[src/rtl/fire_nav_pkg.sv]
// fire_nav_pkg: shared constants for the fire-fighting robot navigation block.
// State codes, H-bridge motor command patterns, obstacle sensor bit positions
// and the per-side dead-time helper.
package fire_nav_pkg;

    // State codes; the explicit values are what state_o exposes for debug.
    typedef logic [2:0] state_t;
    localparam state_t ST_IDLE       = 3'd0;
    localparam state_t ST_SEARCH     = 3'd1;
    localparam state_t ST_APPROACH   = 3'd2;
    localparam state_t ST_AVOID_REV  = 3'd3;
    localparam state_t ST_AVOID_TURN = 3'd4;
    localparam state_t ST_EXTINGUISH = 3'd5;
    localparam state_t ST_FAULT      = 3'd6;

    // Motor commands as {left_fwd, left_bwd, right_fwd, right_bwd}.
    typedef logic [3:0] motor_cmd_t;
    localparam motor_cmd_t CMD_STOP   = 4'b0000;
    localparam motor_cmd_t CMD_FWD    = 4'b1010;
    localparam motor_cmd_t CMD_REV    = 4'b0101;
    localparam motor_cmd_t CMD_SPIN_R = 4'b1001;
    localparam motor_cmd_t CMD_SPIN_L = 4'b0110;

    // Bit positions inside obs_n = {left, front, right}.
    localparam int OBS_RIGHT = 0;
    localparam int OBS_FRONT = 1;
    localparam int OBS_LEFT  = 2;

    // Next {fwd, bwd} for one side: a direct forward<->backward reversal is
    // replaced by one cycle of 00 so both bridge legs are never on together.
    function automatic logic [1:0] side_next(input logic [1:0] cur,
                                             input logic [1:0] req);
        if ((cur == 2'b10 && req == 2'b01) || (cur == 2'b01 && req == 2'b10))
            return 2'b00;
        return req;
    endfunction

endpackage

[src/rtl/fire_nav_fsm_sensor_debounce.sv]
// sensor_debounce: two-flop synchroniser followed by a counting debouncer for
// one active-low sensor bit. The filtered output only moves after the
// synchronised bit has disagreed with it for DEB_CYCLES consecutive cycles,
// giving a raw-to-filtered latency of DEB_CYCLES+2 cycles.
module sensor_debounce #(
    parameter int DEB_CYCLES = 4
) (
    input  logic clk,
    input  logic rst_n,
    input  logic raw,
    output logic filt
);

    localparam int CW = (DEB_CYCLES > 1) ? $clog2(DEB_CYCLES) : 1;

    logic           sync1;
    logic           sync2;
    logic [CW-1:0]  cnt;

    // Bring the asynchronous sensor into the clk domain; idle level is 1.
    always_ff @(posedge clk or negedge rst_n) begin
        if (!rst_n) begin
            sync1 <= 1'b1;
            sync2 <= 1'b1;
        end else begin
            // NOTE: non-blocking assignments make sync2 take the old sync1,
            // which is what builds the two-stage chain.
            sync1 <= raw;
            sync2 <= sync1;
        end
    end

    // Count consecutive disagreement cycles; flip the filtered bit on the last.
    always_ff @(posedge clk or negedge rst_n) begin
        if (!rst_n) begin
            filt <= 1'b1;
            cnt  <= '0;
        end else if (sync2 != filt) begin
            if (cnt == CW'(DEB_CYCLES - 1)) begin
                filt <= sync2;
                cnt  <= '0;
            end else begin
                cnt <= cnt + 1'b1;
            end
        end else begin
            cnt <= '0;
        end
    end

endmodule

[src/rtl/fire_nav_fsm.sv]
// fire_nav_fsm: registered navigation and extinguish controller for the
// fire-fighting robot. Debounces the obstacle and flame sensors, runs the
// search / approach / avoid / extinguish state machine with a shared
// manoeuvre timer, and drives the H-bridge with one-cycle dead time.
// Build option: define FIRE_NAV_RETRY_LIMIT_EN to add the FAULT state that is
// entered after MAX_RETRY consecutive pump bursts.
module fire_nav_fsm
    import fire_nav_pkg::*;
#(
    parameter int N_FLAME     = 3,
    parameter int DEB_CYCLES  = 4,
    parameter int REV_CYCLES  = 1000,
    parameter int TURN_CYCLES = 500,
    parameter int PUMP_CYCLES = 2000,
    parameter int MAX_RETRY   = 3,
    parameter int CNT_W       = 16
) (
    input  logic               clk,
    input  logic               rst_n,
    input  logic               enable,
    input  logic [2:0]         obs_n,
    input  logic [N_FLAME-1:0] flame_n,
    output logic               left_fwd,
    output logic               left_bwd,
    output logic               right_fwd,
    output logic               right_bwd,
    output logic               buzzer,
    output logic               pump,
    output logic [2:0]         state_o
);

    localparam int CENTRE  = N_FLAME / 2;
    // Sized for the fault threshold with headroom; saturates when unlimited.
    localparam int RETRY_W = $clog2(MAX_RETRY + 1) + 1;

    logic [2:0]         obs_f;
    logic [N_FLAME-1:0] flame_f;

    for (genvar i = 0; i < 3; i++) begin : g_obs
        sensor_debounce #(.DEB_CYCLES(DEB_CYCLES)) u_deb (
            .clk  (clk),
            .rst_n(rst_n),
            .raw  (obs_n[i]),
            .filt (obs_f[i])
        );
    end

    for (genvar i = 0; i < N_FLAME; i++) begin : g_flame
        sensor_debounce #(.DEB_CYCLES(DEB_CYCLES)) u_deb (
            .clk  (clk),
            .rst_n(rst_n),
            .raw  (flame_n[i]),
            .filt (flame_f[i])
        );
    end

    // Active-high views of the filtered sensors.
    logic [N_FLAME-1:0] flame_act;
    logic flame_c, flame_l, flame_r, flame_any;
    logic obs_front, obs_right;
    logic obs_left_unused;

    assign flame_act       = ~flame_f;
    assign flame_c         = flame_act[CENTRE];
    assign flame_l         = |flame_act[N_FLAME-1:CENTRE+1];
    assign flame_r         = |flame_act[CENTRE-1:0];
    assign flame_any       = |flame_act;
    assign obs_front       = ~obs_f[OBS_FRONT];
    assign obs_right       = ~obs_f[OBS_RIGHT];
    assign obs_left_unused = obs_f[OBS_LEFT];

    state_t             state, nxt_state;
    logic [CNT_W-1:0]   timer, nxt_timer;
    logic [RETRY_W-1:0] retry, nxt_retry, retry_up;
    logic               turn_left, nxt_turn_left;
    logic               fault_buzz, nxt_fault_buzz;
    logic               timer_zero;

    assign timer_zero = (timer == '0);
    assign retry_up   = (&retry) ? retry : retry + 1'b1;
    assign state_o    = state;

    // Next-state, timer, retry and turn-direction decisions.
    always_comb begin
        // NOTE: every variable gets a default before the case so no path
        // leaves one unassigned and infers a latch.
        nxt_state      = state;
        nxt_timer      = timer_zero ? '0 : timer - 1'b1;
        nxt_retry      = retry;
        nxt_turn_left  = turn_left;
        nxt_fault_buzz = fault_buzz;
        if (!enable) begin
            nxt_state      = ST_IDLE;
            nxt_timer      = '0;
            nxt_retry      = '0;
            nxt_fault_buzz = 1'b0;
        end else begin
            case (state)
                ST_IDLE: nxt_state = ST_SEARCH;
                ST_SEARCH: begin
                    if (flame_c) begin
                        nxt_state = ST_EXTINGUISH;
                        nxt_timer = CNT_W'(PUMP_CYCLES - 1);
                    end else if (flame_l || flame_r) begin
                        nxt_state = ST_APPROACH;
                    end else if (obs_front) begin
                        nxt_state = ST_AVOID_REV;
                        nxt_timer = CNT_W'(REV_CYCLES - 1);
                    end
                end
                ST_APPROACH: begin
                    if (flame_c) begin
                        nxt_state = ST_EXTINGUISH;
                        nxt_timer = CNT_W'(PUMP_CYCLES - 1);
                    end else if (!flame_any) begin
                        nxt_state = ST_SEARCH;
                    end
                end
                ST_AVOID_REV: begin
                    if (timer_zero) begin
                        nxt_state     = ST_AVOID_TURN;
                        nxt_timer     = CNT_W'(TURN_CYCLES - 1);
                        nxt_turn_left = obs_right;
                    end
                end
                ST_AVOID_TURN: begin
                    if (timer_zero) nxt_state = ST_SEARCH;
                end
                ST_EXTINGUISH: begin
                    if (timer_zero) begin
                        if (flame_any) begin
                            nxt_retry = retry_up;
                            nxt_timer = CNT_W'(PUMP_CYCLES - 1);
`ifdef FIRE_NAV_RETRY_LIMIT_EN
                            if (retry_up == RETRY_W'(MAX_RETRY)) begin
                                nxt_state      = ST_FAULT;
                                nxt_fault_buzz = 1'b0;
                            end
`endif
                        end else begin
                            nxt_state = ST_SEARCH;
                            nxt_retry = '0;
                        end
                    end
                end
`ifdef FIRE_NAV_RETRY_LIMIT_EN
                ST_FAULT: begin
                    if (timer_zero) begin
                        nxt_timer      = CNT_W'(PUMP_CYCLES - 1);
                        nxt_fault_buzz = ~fault_buzz;
                    end
                end
`endif
                default: nxt_state = ST_IDLE;
            endcase
        end
    end

    // Control state registers.
    always_ff @(posedge clk or negedge rst_n) begin
        if (!rst_n) begin
            state      <= ST_IDLE;
            timer      <= '0;
            retry      <= '0;
            turn_left  <= 1'b0;
            fault_buzz <= 1'b0;
        end else begin
            state      <= nxt_state;
            timer      <= nxt_timer;
            retry      <= nxt_retry;
            turn_left  <= nxt_turn_left;
            fault_buzz <= nxt_fault_buzz;
        end
    end

    motor_cmd_t cmd_d;
    logic       pump_d, buzz_d;

    // Requested actuator values for the current state.
    always_comb begin
        cmd_d  = CMD_STOP;
        pump_d = 1'b0;
        buzz_d = 1'b0;
        case (state)
            ST_SEARCH:     cmd_d = CMD_SPIN_L;
            ST_APPROACH:   cmd_d = flame_l ? CMD_SPIN_L :
                                   (flame_r ? CMD_SPIN_R : CMD_STOP);
            ST_AVOID_REV:  cmd_d = CMD_REV;
            ST_AVOID_TURN: cmd_d = turn_left ? CMD_SPIN_L : CMD_SPIN_R;
            ST_EXTINGUISH: begin
                pump_d = 1'b1;
                buzz_d = 1'b1;
            end
`ifdef FIRE_NAV_RETRY_LIMIT_EN
            ST_FAULT:      buzz_d = fault_buzz;
`endif
            default:       cmd_d = CMD_STOP;
        endcase
    end

    // Registered outputs with per-side dead time; enable=0 clears everything.
    always_ff @(posedge clk or negedge rst_n) begin
        if (!rst_n) begin
            {left_fwd, left_bwd}   <= 2'b00;
            {right_fwd, right_bwd} <= 2'b00;
            pump                   <= 1'b0;
            buzzer                 <= 1'b0;
        end else if (!enable) begin
            {left_fwd, left_bwd}   <= 2'b00;
            {right_fwd, right_bwd} <= 2'b00;
            pump                   <= 1'b0;
            buzzer                 <= 1'b0;
        end else begin
            {left_fwd, left_bwd}   <= side_next({left_fwd, left_bwd}, cmd_d[3:2]);
            {right_fwd, right_bwd} <= side_next({right_fwd, right_bwd}, cmd_d[1:0]);
            pump                   <= pump_d;
            buzzer                 <= buzz_d;
        end
    end

endmodule
[config.mk]
export PLATFORM = asap7
export DESIGN_NAME = fire_nav_fsm
export DESIGN_NICKNAME = d
export VERILOG_FILES = /design/src/rtl/fire_nav_pkg.sv /design/src/rtl/fire_nav_fsm_sensor_debounce.sv /design/src/rtl/fire_nav_fsm.sv
export SDC_FILE = /design/constraint.sdc
export NUM_CORES = 1
export LEC_CHECK = 0
export BUFFER_PORTS_ARGS = -buffer_cell BUFx3_ASAP7_75t_R
export CAP_MARGIN = 30
export CORE_MARGIN = 1.2
export CORE_UTILIZATION = 55
export CORNER = TC
export DETAILED_ROUTE_END_ITERATION = 8
export PLACE_DENSITY = 0.85
export SLEW_MARGIN = 20
export SYNTH_ARGS = -nofsm -noshare
export SYNTH_HDL_FRONTEND = slang
export SYNTH_SLANG_ARGS = --single-unit
[constraint.sdc]
# times in ps, capacitances in fF
create_clock -name clk -period 370 [get_ports clk]
set_input_delay 55.5 -clock clk [delete_from_list [all_inputs] [get_ports clk]]
set_output_delay 55.5 -clock clk [all_outputs]
set_load 1 [all_outputs]
==> results of run 1 <==
[cells in the mapped netlist (2+ instances only)]
cell type,instances
AO21x1,11
OR3x1,4
XOR2x2,11
OA21x2,19
NOR2x1,12
DFFASRHQNx1,50
AND5x1,3
AND4x1,3
AND2x2,19
AOI21x1,12
XNOR2x2,8
INVx1,16
BUFx2,5
INVx2,3
OAI21x1,2
NAND2x1,2
OA211x2,6
AND3x1,18
AO221x2,2
OR2x2,4
[through the flow]
| step | setup WS, ps | total power [uW] | utilization |
|---|---|---|---|
| after global placement | 78.5 | 610 | 0.650 |
| final | 69.8 | 699 | 0.669 |
| after floorplan | 98.9 | 578 | - |
| after global routing | 62.6 | 726 | 0.669 |
| after detailed placement | 75.4 | 616 | 0.650 |
| after CTS | 72.1 | 701 | 0.669 |
[registers in the layout, summed over array words and instances, names as in the netlist, 2 cells and up]
| name | cells |
|---|---|
| timer | 16 |
| state_o | 3 |
| g_obs.u_deb.sync1 | 2 |
| g_flame.u_deb.sync1 | 3 |
| g_flame.u_deb.sync2 | 3 |
| g_obs.u_deb.cnt | 4 |
| g_obs.u_deb.filt | 2 |
| g_flame.u_deb.filt | 3 |
| g_flame.u_deb.cnt | 6 |
| g_obs.u_deb.sync2 | 2 |
[cells by family after synthesis]
kind of cell              Yosys count  synth area share
xor gates and xnor gates           19            0.0832
AOI/OAI and AO/OA                  55             0.166
DFF                                50             0.518
and+or+nand+nor                    72             0.188
buffers and inverters              27            0.0434
other                               1           0.00119
[worst max-delay path: stages, from the launching register on]
cell and delay (ps):
DFFASRHQNx1 99, INVx2 35, AND3x1 55, AO21x1 40
AO221x2 36, OA21x2 22
[cell type report]
cell class / instances / area [sq um] / area share
sequential: 50 / 19.0 / 0.447
multi-input combinational: 146 / 16.0 / 0.378
tie: 50 / 2.19 / 0.0515
timing repair buffer: 22 / 1.85 / 0.0436
tap: 58 / 1.69 / 0.0398
inverter: 19 / 0.875 / 0.0206
clock buffer: 7 / 0.773 / 0.0182
clock inverter: 1 / 0.0729 / 0.00172
[layer usage]
layer / GRT usage / part of all wire
M7: 0 / 0
M6: 0 / 0
M5: 0.0169 / 0.027
M4: 0.0189 / 0.084
M3: 0.130 / 0.54
M2: 0.125 / 0.34
[power groups by stage]
stage	sequential, uW	combinational, uW	clock, uW
final	263	350	85.8
after CTS	264	350	87.2
after global placement	267	343	0
after detailed placement	269	348	0
after global routing	268	366	90.8
after floorplan	251	326	0
[worst paths after layout]
kind	from	to	slack (ps)
max in group asynchronous	rst_n	g_flame[1].u_deb.filt	275
worst min-delay path	obs_n[0]	g_obs[0].u_deb.sync1	5
min in group asynchronous	rst_n	g_flame[0].u_deb.cnt[1]	17
worst max-delay path	state_o[1]	state_o[2]	70
worst min register to register	g_obs[0].u_deb.sync1	g_obs[0].u_deb.sync2	45
worst max register to register	state_o[1]	state_o[2]	70
==> results.md, run 1 <==
- Pin count of the biggest net entering global routing: 51
- Tcrit/Tclk final: 0.811
- Vias per cell: 6.35
- Post-route ant nets: 0
- Worst-case clock buffer depth: 2
- Layout net count: 303
- Internal Dissipation: 446 uW
- Peak VDD IR: 4.54 mV
- Hold WC Path Type: input port to flop
- M4 wire length: 44 um
- Comb power frac: 0.500
- Crit path capture type: flop
- Worst Tran Pin Value: 165 ps
- Power per Cell Area: 16500 mW/mm^2
- Maxcap violations: 0
- Layout area overhead: 15.9%
- Die Ht: 10.6 um
- DR iter-0 viols: 32
- RSZ-0062 raised after global routing: false
- Final std cells w/o fill: 353
- Clk slew on worst S/H paths: 46 ps
- Setup TNS: 0 ps
- Vias: 2240
- DIE WIDTH: 10.6 um
- Pins Over Slew Limit: 0
- Dpl hpwl: 398 um
- Final Hold Violating Endpoints: 0
- Sequential share of power: 0.377
- Worst hold path cell count: 2
- Yosys warnings: 1
- Placed cell area: 41.2 sq um
- Yosys top cell area share: 0.518
- First-pass DRT Iterations: 4
- Post CTS Setup Buffer Count: 0
- Critical path peak fanout: 9
- Die area: 112 sq um
- Worst slew margin: 0.485
- # rows: 29
- Fin Hold WS: 4.79 ps
- DRC: 0
- Share of cells above drive strength 1: 0.366
- Placed cells: 340
- Core Footprint: 63.4 sq um
- Synth Cell Area: 36.6 sq um
- Min Tclk post-route: 300 ps
- Switching share of power: 0.362
- Worst-skew pair later-pin latency: 58 ps
- Routed length on M2: 179 um
- Global-route wire length before repair: 878 um
- Ports: 18
- Ys flop type: DFFASRHQNx1
- Hold-fix buffers, CTS: 5
- Post-Synthesis Cells: 224
- Vias in the first global route: 2044
- CP Class: flop to flop
- Starting density of the core: 0.577
- Register area share after synthesis: 0.518
- Startpoint types: flop
- Clock share of power: 0.123
- IO buf count: 16
- Clk sinks: 50
- Post-synthesis area per instance: 0.164 sq um
- WP data arrival: 346 ps
- Net Sw Power: 253 uW
- Remaining global-route overflow: 0
- Status: complete, no violations
- Leakage: 0.0275 uW
- Most frequent cells in the layout: DFFASRHQNx1, TIEHIx1, AND2x2, OA21x2, AND3x1
- Fmax: 3330 MHz
- WP data required: 416 ps
- Area leader, netlist: DFFASRHQNx1
- # setup viols final: 0
- RePlAce Congestion: 0.544
- WL/cell: 1.48 um
- Routed WL: 524 um
- GR Util All Layers: 0.0599
- Netlist cell types: 34
- Leading post-synthesis cells by cell area: DFFASRHQNx1, OA21x2, XOR2x2
- R2r worst-path depth: 5
- DR WL M3: 285 um
- TritonCTS clock tree: built
- H-tree depth: 2
- Fraction of registers with async set/reset: 1.00
- Number of CTS-inserted buffers: 5
- Root buf cell: BUFx2
- Flops & latches, synth: 50
- Fillers: 337
- Final Skew: 7.02 ps
- Diodes inserted: 0
- Finished Cell Area: 42.4 sq um
- CTS resizes: 0
Power figures use the tool's default switching activity.
==> run 2, diff against run 1 <==
--- a/config.mk
+++ b/config.mk
@@ -8,10 +8,10 @@
 export BUFFER_PORTS_ARGS = -buffer_cell BUFx3_ASAP7_75t_R
 export CAP_MARGIN = 30
 export CORE_MARGIN = 1.2
-export CORE_UTILIZATION = 55
+export CORE_UTILIZATION = 54
 export CORNER = TC
 export DETAILED_ROUTE_END_ITERATION = 8
-export PLACE_DENSITY = 0.85
+export PLACE_DENSITY = 0.87
 export SLEW_MARGIN = 20
 export SYNTH_ARGS = -nofsm -noshare
 export SYNTH_HDL_FRONTEND = slang
==> constraint.sdc (replaced) <==
# times in ps, capacitances in fF
create_clock -name clk -period 270 [get_ports clk]
set_input_delay 40.5 -clock clk [delete_from_list [all_inputs] [get_ports clk]]
set_output_delay 40.5 -clock clk [all_outputs]
set_load 1 [all_outputs]
==> run 2 against run 1 <==
Effect of this change:
- critical path depth stayed put
- maximum frequency increased by 13%
- clock-buffer cell count up 1
- total power rose by 47%
- clock skew decreased by 0.70 ps
- cell count grew 8.2%
- sequential power up 30%
- core utilization is 3.8 points higher
- register-to-register slack worse by 65 ps
- largest cell class unchanged
- highest routed layer unchanged
==> results.md, run 2 (synthesis gave the netlist of run 1 again) <==
- Status: complete, no violations
- Power per Cell Area: 22800 mW/mm^2
- Share of cells above drive strength 1: 0.432
- Fillers: 298
- WP data arrival: 308 ps
- Flip-flop count of the largest register after layout: 16
- Peak VDD IR: 5.79 mV
- First-pass DRT Iterations: 4
- Hold WC Path Type: input port to asynchronous set/reset pin
- Fin Hold WS: 4.29 ps
- Largest register by flop count: timer
- Critical path peak fanout: 7
- Layout net count: 332
- Tcrit/Tclk final: 0.983
- H-tree depth: 2
- Worst-skew pair later-pin latency: 56 ps
- Dpl hpwl: 420 um
- Ports: 18
- Biggest regs: timer: 16 flops, g_flame.u_deb.cnt: 6 flops, g_obs.u_deb.cnt: 4 flops
- DRC: 0
- Number of CTS-inserted buffers: 5
- Startpoint types: flop
- Routed WL: 583 um
- Die Ht: 10.6 um
- Starting density of the core: 0.574
- Leakage: 0.0315 uW
- IO buf count: 16
- WP data required: 312 ps
- WL/cell: 1.53 um
- Setup TNS: 0 ps
- Vias: 2355
- Fmax: 3770 MHz
- Vias in the first global route: 2275
- Remaining global-route overflow: 0
- CP startpoint: timer[4]
- Pins Over Slew Limit: 0
- Worst Tran Pin Value: 158 ps
- DIE WIDTH: 10.6 um
- Clk slew on worst S/H paths: 44 ps
- Final Skew: 6.32 ps
- Pin count of the biggest net entering global routing: 42
- Crit path capture type: flop
- Worst slew margin: 0.507
- DR iter-0 viols: 66
- Root buf cell: BUFx2
- Global-route wire length before repair: 990 um
- CP Class: flop to flop
- Most frequent cells in the layout: DFFASRHQNx1, TIEHIx1, BUFx3
- Placed cell area: 43.1 sq um
- Vias per cell: 6.16
- Finished Cell Area: 45.1 sq um
- RePlAce Congestion: 0.553
- Die area: 113 sq um
- Final Hold Violating Endpoints: 0
- Max incr delay on CP: 72 ps
- TritonCTS clock tree: built
- Util after Layout: 0.707
- Layout area overhead: 23.2%
- # rows: 29
- GR Util All Layers: 0.0665
- Cells along the critical path: AND5x2 -> AND4x2 -> AND3x2 -> AND3x1 -> OR2x2
- CP max-delay cell: DFFASRHQNx1
- Min Tclk post-route: 265 ps
- Worst-case clock buffer depth: 2
- Maxcap violations: 0
- Worst r2r src: timer[4]
- # setup viols final: 0
- Core Footprint: 63.8 sq um
- Post-route ant nets: 0
- Diodes inserted: 0
- RSZ-0062 raised after global routing: false
- Clk sinks: 50
## run 2: cell count changes in the layout (fill, tap and decap cells not counted), moves of 2 or more
cell	change
BUFx2	+7
AND3x1	-2
BUFx3	+22
AND3x2	+2
## run 2: timing repair
action | in CTS | in global routing
resized for setup | 0 | 3
hold buffers | 11 | 0
setup buffers | 0 | 2
endpoints found under the setup margin | 0 | 5
endpoints found under the hold margin | 20 | 0
## run 2: metrics by stage
stage,total power [uW],setup slack (ps),cells
5_1_grt,1070,0.351,382
2_1_floorplan,792,0.510,273
3_3_place_gp,892,9.24,361
3_5_place_dp,900,6.77,361
6_report,1030,4.52,382
4_1_cts,1020,1.76,380
## run 2: power by group
part	internal, uW	switching [uW]	leakage [uW]	total [uW]
clock network	50.4	65.2	0.000955	116
registers	280	63.0	0.00825	343
logic	335	236	0.0223	571
total	665	364	0.0315	1030
## run 2: final timing paths
| kind | cells after the start | slack, ps | to |
|---|---|---|---|
| worst max register to register | 5 | 5 | turn_left |
| worst min-delay path | 2 | 4 | timer[15] |
| worst max-delay path | 5 | 5 | turn_left |
| min in group clk | 3 | 10 | g_obs[1].u_deb.sync1 |
| worst min register to register | 1 | 44 | g_obs[1].u_deb.sync2 |
| max in group asynchronous | 3 | 175 | timer[4] |
## run 2: cell type report
class                      instances  area [sq um]  share of cell area
timing repair buffer              51          4.36              0.0966
sequential                        50          19.0               0.420
multi-input combinational        146          16.2               0.360
tap                               58          1.69              0.0375
inverter                          19         0.875              0.0194
tie                               50          2.19              0.0485
clock buffer                       8         0.816              0.0181
## run 2: critical path, delay by kind of cell, from the launching register on
kind	cells	cell delay (ps)
flip-flops	1	72
AND/OR/NAND/NOR	5	179
## run 2: per-layer routing
layer,wire [um],track usage,vias to the layer above
M3,315,0.147,130
M6,0,0,0
M2,203,0.139,1299
M1,-,-,907
M5,15,0.0182,0
M7,0,0,-
M4,49,0.0183,19
==> run 3, diff against run 2 <==
--- a/config.mk
+++ b/config.mk
@@ -12,6 +12,7 @@
 export CORNER = TC
 export DETAILED_ROUTE_END_ITERATION = 8
 export PLACE_DENSITY = 0.87
+export RECOVER_POWER = 100
 export SLEW_MARGIN = 20
 export SYNTH_ARGS = -nofsm -noshare
 export SYNTH_HDL_FRONTEND = slang
==> run 3 against run 2 <==
Effect of this change:
- worst setup slack lost 0.53 ps
- clock skew shrank 0.27 ps
- non-clock buffer count is the same
- critical path type unchanged
- register-to-register slack is essentially flat
- total power shrank 0.64%
- core utilization shrank 0.39 points
- first-iteration DRC count shrank 14%
- wire length grew 0.17%
- design area shrank 0.55%
- worst hold slack gained 6.6 ps
- global-route usage is the same
- die area is the same
- critical endpoint unchanged
==> results.md, run 3 (synthesis gave the netlist of run 1 again) <==
- Vias in the first global route: 2275
- DR WL M3: 316 um
- Setup TNS: 0 ps
- # rows: 29
- Core Footprint: 63.8 sq um
- Worst-skew pair later-pin latency: 56 ps
- Family with the most delay on the worst path: simple AND/OR/NAND/NOR gates
- Register area: 19.0 sq um
- Routed WL: 584 um
- Setup slack after layout: 3.99 ps
- GR Util All Layers: 0.0665
- Pin count of the biggest net entering global routing: 42
- Final Skew: 6.05 ps
- Clk sinks: 50
- Ports: 18
- Worst-case clock buffer depth: 2
- Util after Layout: 0.703
- Peak VDD IR: 5.75 mV
- Maxcap violations: 0
- Leakage: 0.0307 uW
- Layout net count: 332
- Routed length on M2: 198 um
- Startpoint types: flop
- CP max-delay cell: DFFASRHQNx1
- WP data required: 312 ps
- # setup viols final: 0
- Internal Dissipation: 659 uW
- Max incr delay on CP: 72 ps
- Most frequent cells in the layout: DFFASRHQNx1, TIEHIx1, BUFx2
- Fmax: 3760 MHz
- Buffers plus inverters on the worst setup path: 0
- CP Class: flop to flop
- Vias: 2393
- Pre-CTS WS: 6.77 ps
- Crit path capture type: flop
- Cells along the critical path: AND5x2 -> AND4x2 -> AND3x2 -> AND3x1 -> OR2x2
- Comb power frac: 0.551
- Root buf cell: BUFx2
- Number of CTS-inserted buffers: 5
- Die area: 113 sq um
- Status: complete, no violations
- Fin Hold WS: 10.8 ps
- Diodes inserted: 0
- WP data arrival: 308 ps
- TritonCTS clock tree: built
- Starting density of the core: 0.574
- Hold WC Path Type: input port to flop
- IO buf count: 16
- Share of cells above drive strength 1: 0.432
- Dpl hpwl: 420 um
- Power per Cell Area: 22800 mW/mm^2
- DIE WIDTH: 10.6 um
- Pins Over Slew Limit: 0
- Largest register by flop count: timer
- Final Hold Violating Endpoints: 0
- Global-route wire length before repair: 990 um
- DR iter-0 viols: 57
- Sequential share of power: 0.336
- Switching share of power: 0.355
- Critical path peak fanout: 7
- Worst Tran Pin Value: 210 ps
- Layout area overhead: 22.5%
- Vias per cell: 6.26
- DRC: 0
- Clock share of power: 0.113
- H-tree depth: 2
- Worst slew margin: 0.343
- Flip-flop count of the largest register after layout: 16
- RSZ-0062 raised after global routing: false
- Min Tclk post-route: 266 ps
- Tcrit/Tclk final: 0.985
- Post-route ant nets: 0
- Clk slew on worst S/H paths: 42 ps
- Die Ht: 10.6 um
- Remaining global-route overflow: 0
- Area of the multi-input gates: 16.2 sq um
- Fillers: 306
- WL/cell: 1.53 um
- Net Sw Power: 364 uW
- Biggest regs: timer: 16 flops, g_flame.u_deb.cnt: 6 flops, g_obs.u_deb.cnt: 4 flops
- RePlAce Congestion: 0.553
- M4 wire length: 54 um
- First-pass DRT Iterations: 4
run 3: cell types whose count changed in the layout (fill, tap and decap cells not counted):
| cell | change |
|---|---|
| BUFx2 | +17 |
| BUFx3 | -17 |
run 3: what timing repair did:
item	in CTS	in global routing
endpoints found under the setup margin	0	5
setup buffers	0	2
gates resized for setup	0	3
endpoints found under the hold margin	20	0
hold buffers	11	0
run 3: worst min-delay path: cells and delay by family:
family	cells	cell delay [ps]
buf+inv	3	49
run 3: layer usage:
metal | global-route usage | vias to the layer above | share of wire
M7 | 0 | - | 0
M6 | 0 | 0 | 0
M5 | 0.0182 | 0 | 0.026
M4 | 0.0183 | 19 | 0.092
M3 | 0.147 | 144 | 0.54
M2 | 0.139 | 1323 | 0.34
M1 | - | 907 | -
run 3: power by group through the flow:
| stage | clock (uW) | sequential [uW] | combinational [uW] |
|---|---|---|---|
| 2_1_floorplan | 0 | 344 | 447 |
| 3_3_place_gp | 0 | 347 | 544 |
| 3_5_place_dp | 0 | 349 | 551 |
| 4_1_cts | 117 | 342 | 556 |
| 5_1_grt | 122 | 349 | 588 |
| 6_report | 116 | 343 | 564 |
run 3: per-stage QoR:
step	instances	power (uW)	area (sq um)
finish	382	1020	44.9
global route	382	1060	44.9
CTS	380	1020	44.7
detailed placement	361	900	43.1
global placement	361	892	43.1
floorplan	273	792	38.8
run 3: final cells by class:
class,count,share of cell area
Inverter,19,0.0195
Tap cell,58,0.0377
Tie cell,50,0.0487
Sequential cell,50,0.422
Timing Repair Buffer,51,0.0916
Clock buffer,8,0.0182
Multi-Input combinational cell,146,0.362
run 3: path summary, 6_finish.rpt:
kind / start / end / slack (ps) / cells after the start
worst min-delay path: obs_n[1] / g_obs[1].u_deb.sync1 / 11 / 3
min in group asynchronous: rst_n / timer[15] / 25 / 2
max in group asynchronous: rst_n / timer[4] / 135 / 3
worst max register to register: timer[4] / turn_left / 4 / 5
worst max-delay path: timer[4] / turn_left / 4 / 5
worst min register to register: g_obs[1].u_deb.sync1 / g_obs[1].u_deb.sync2 / 44 / 1
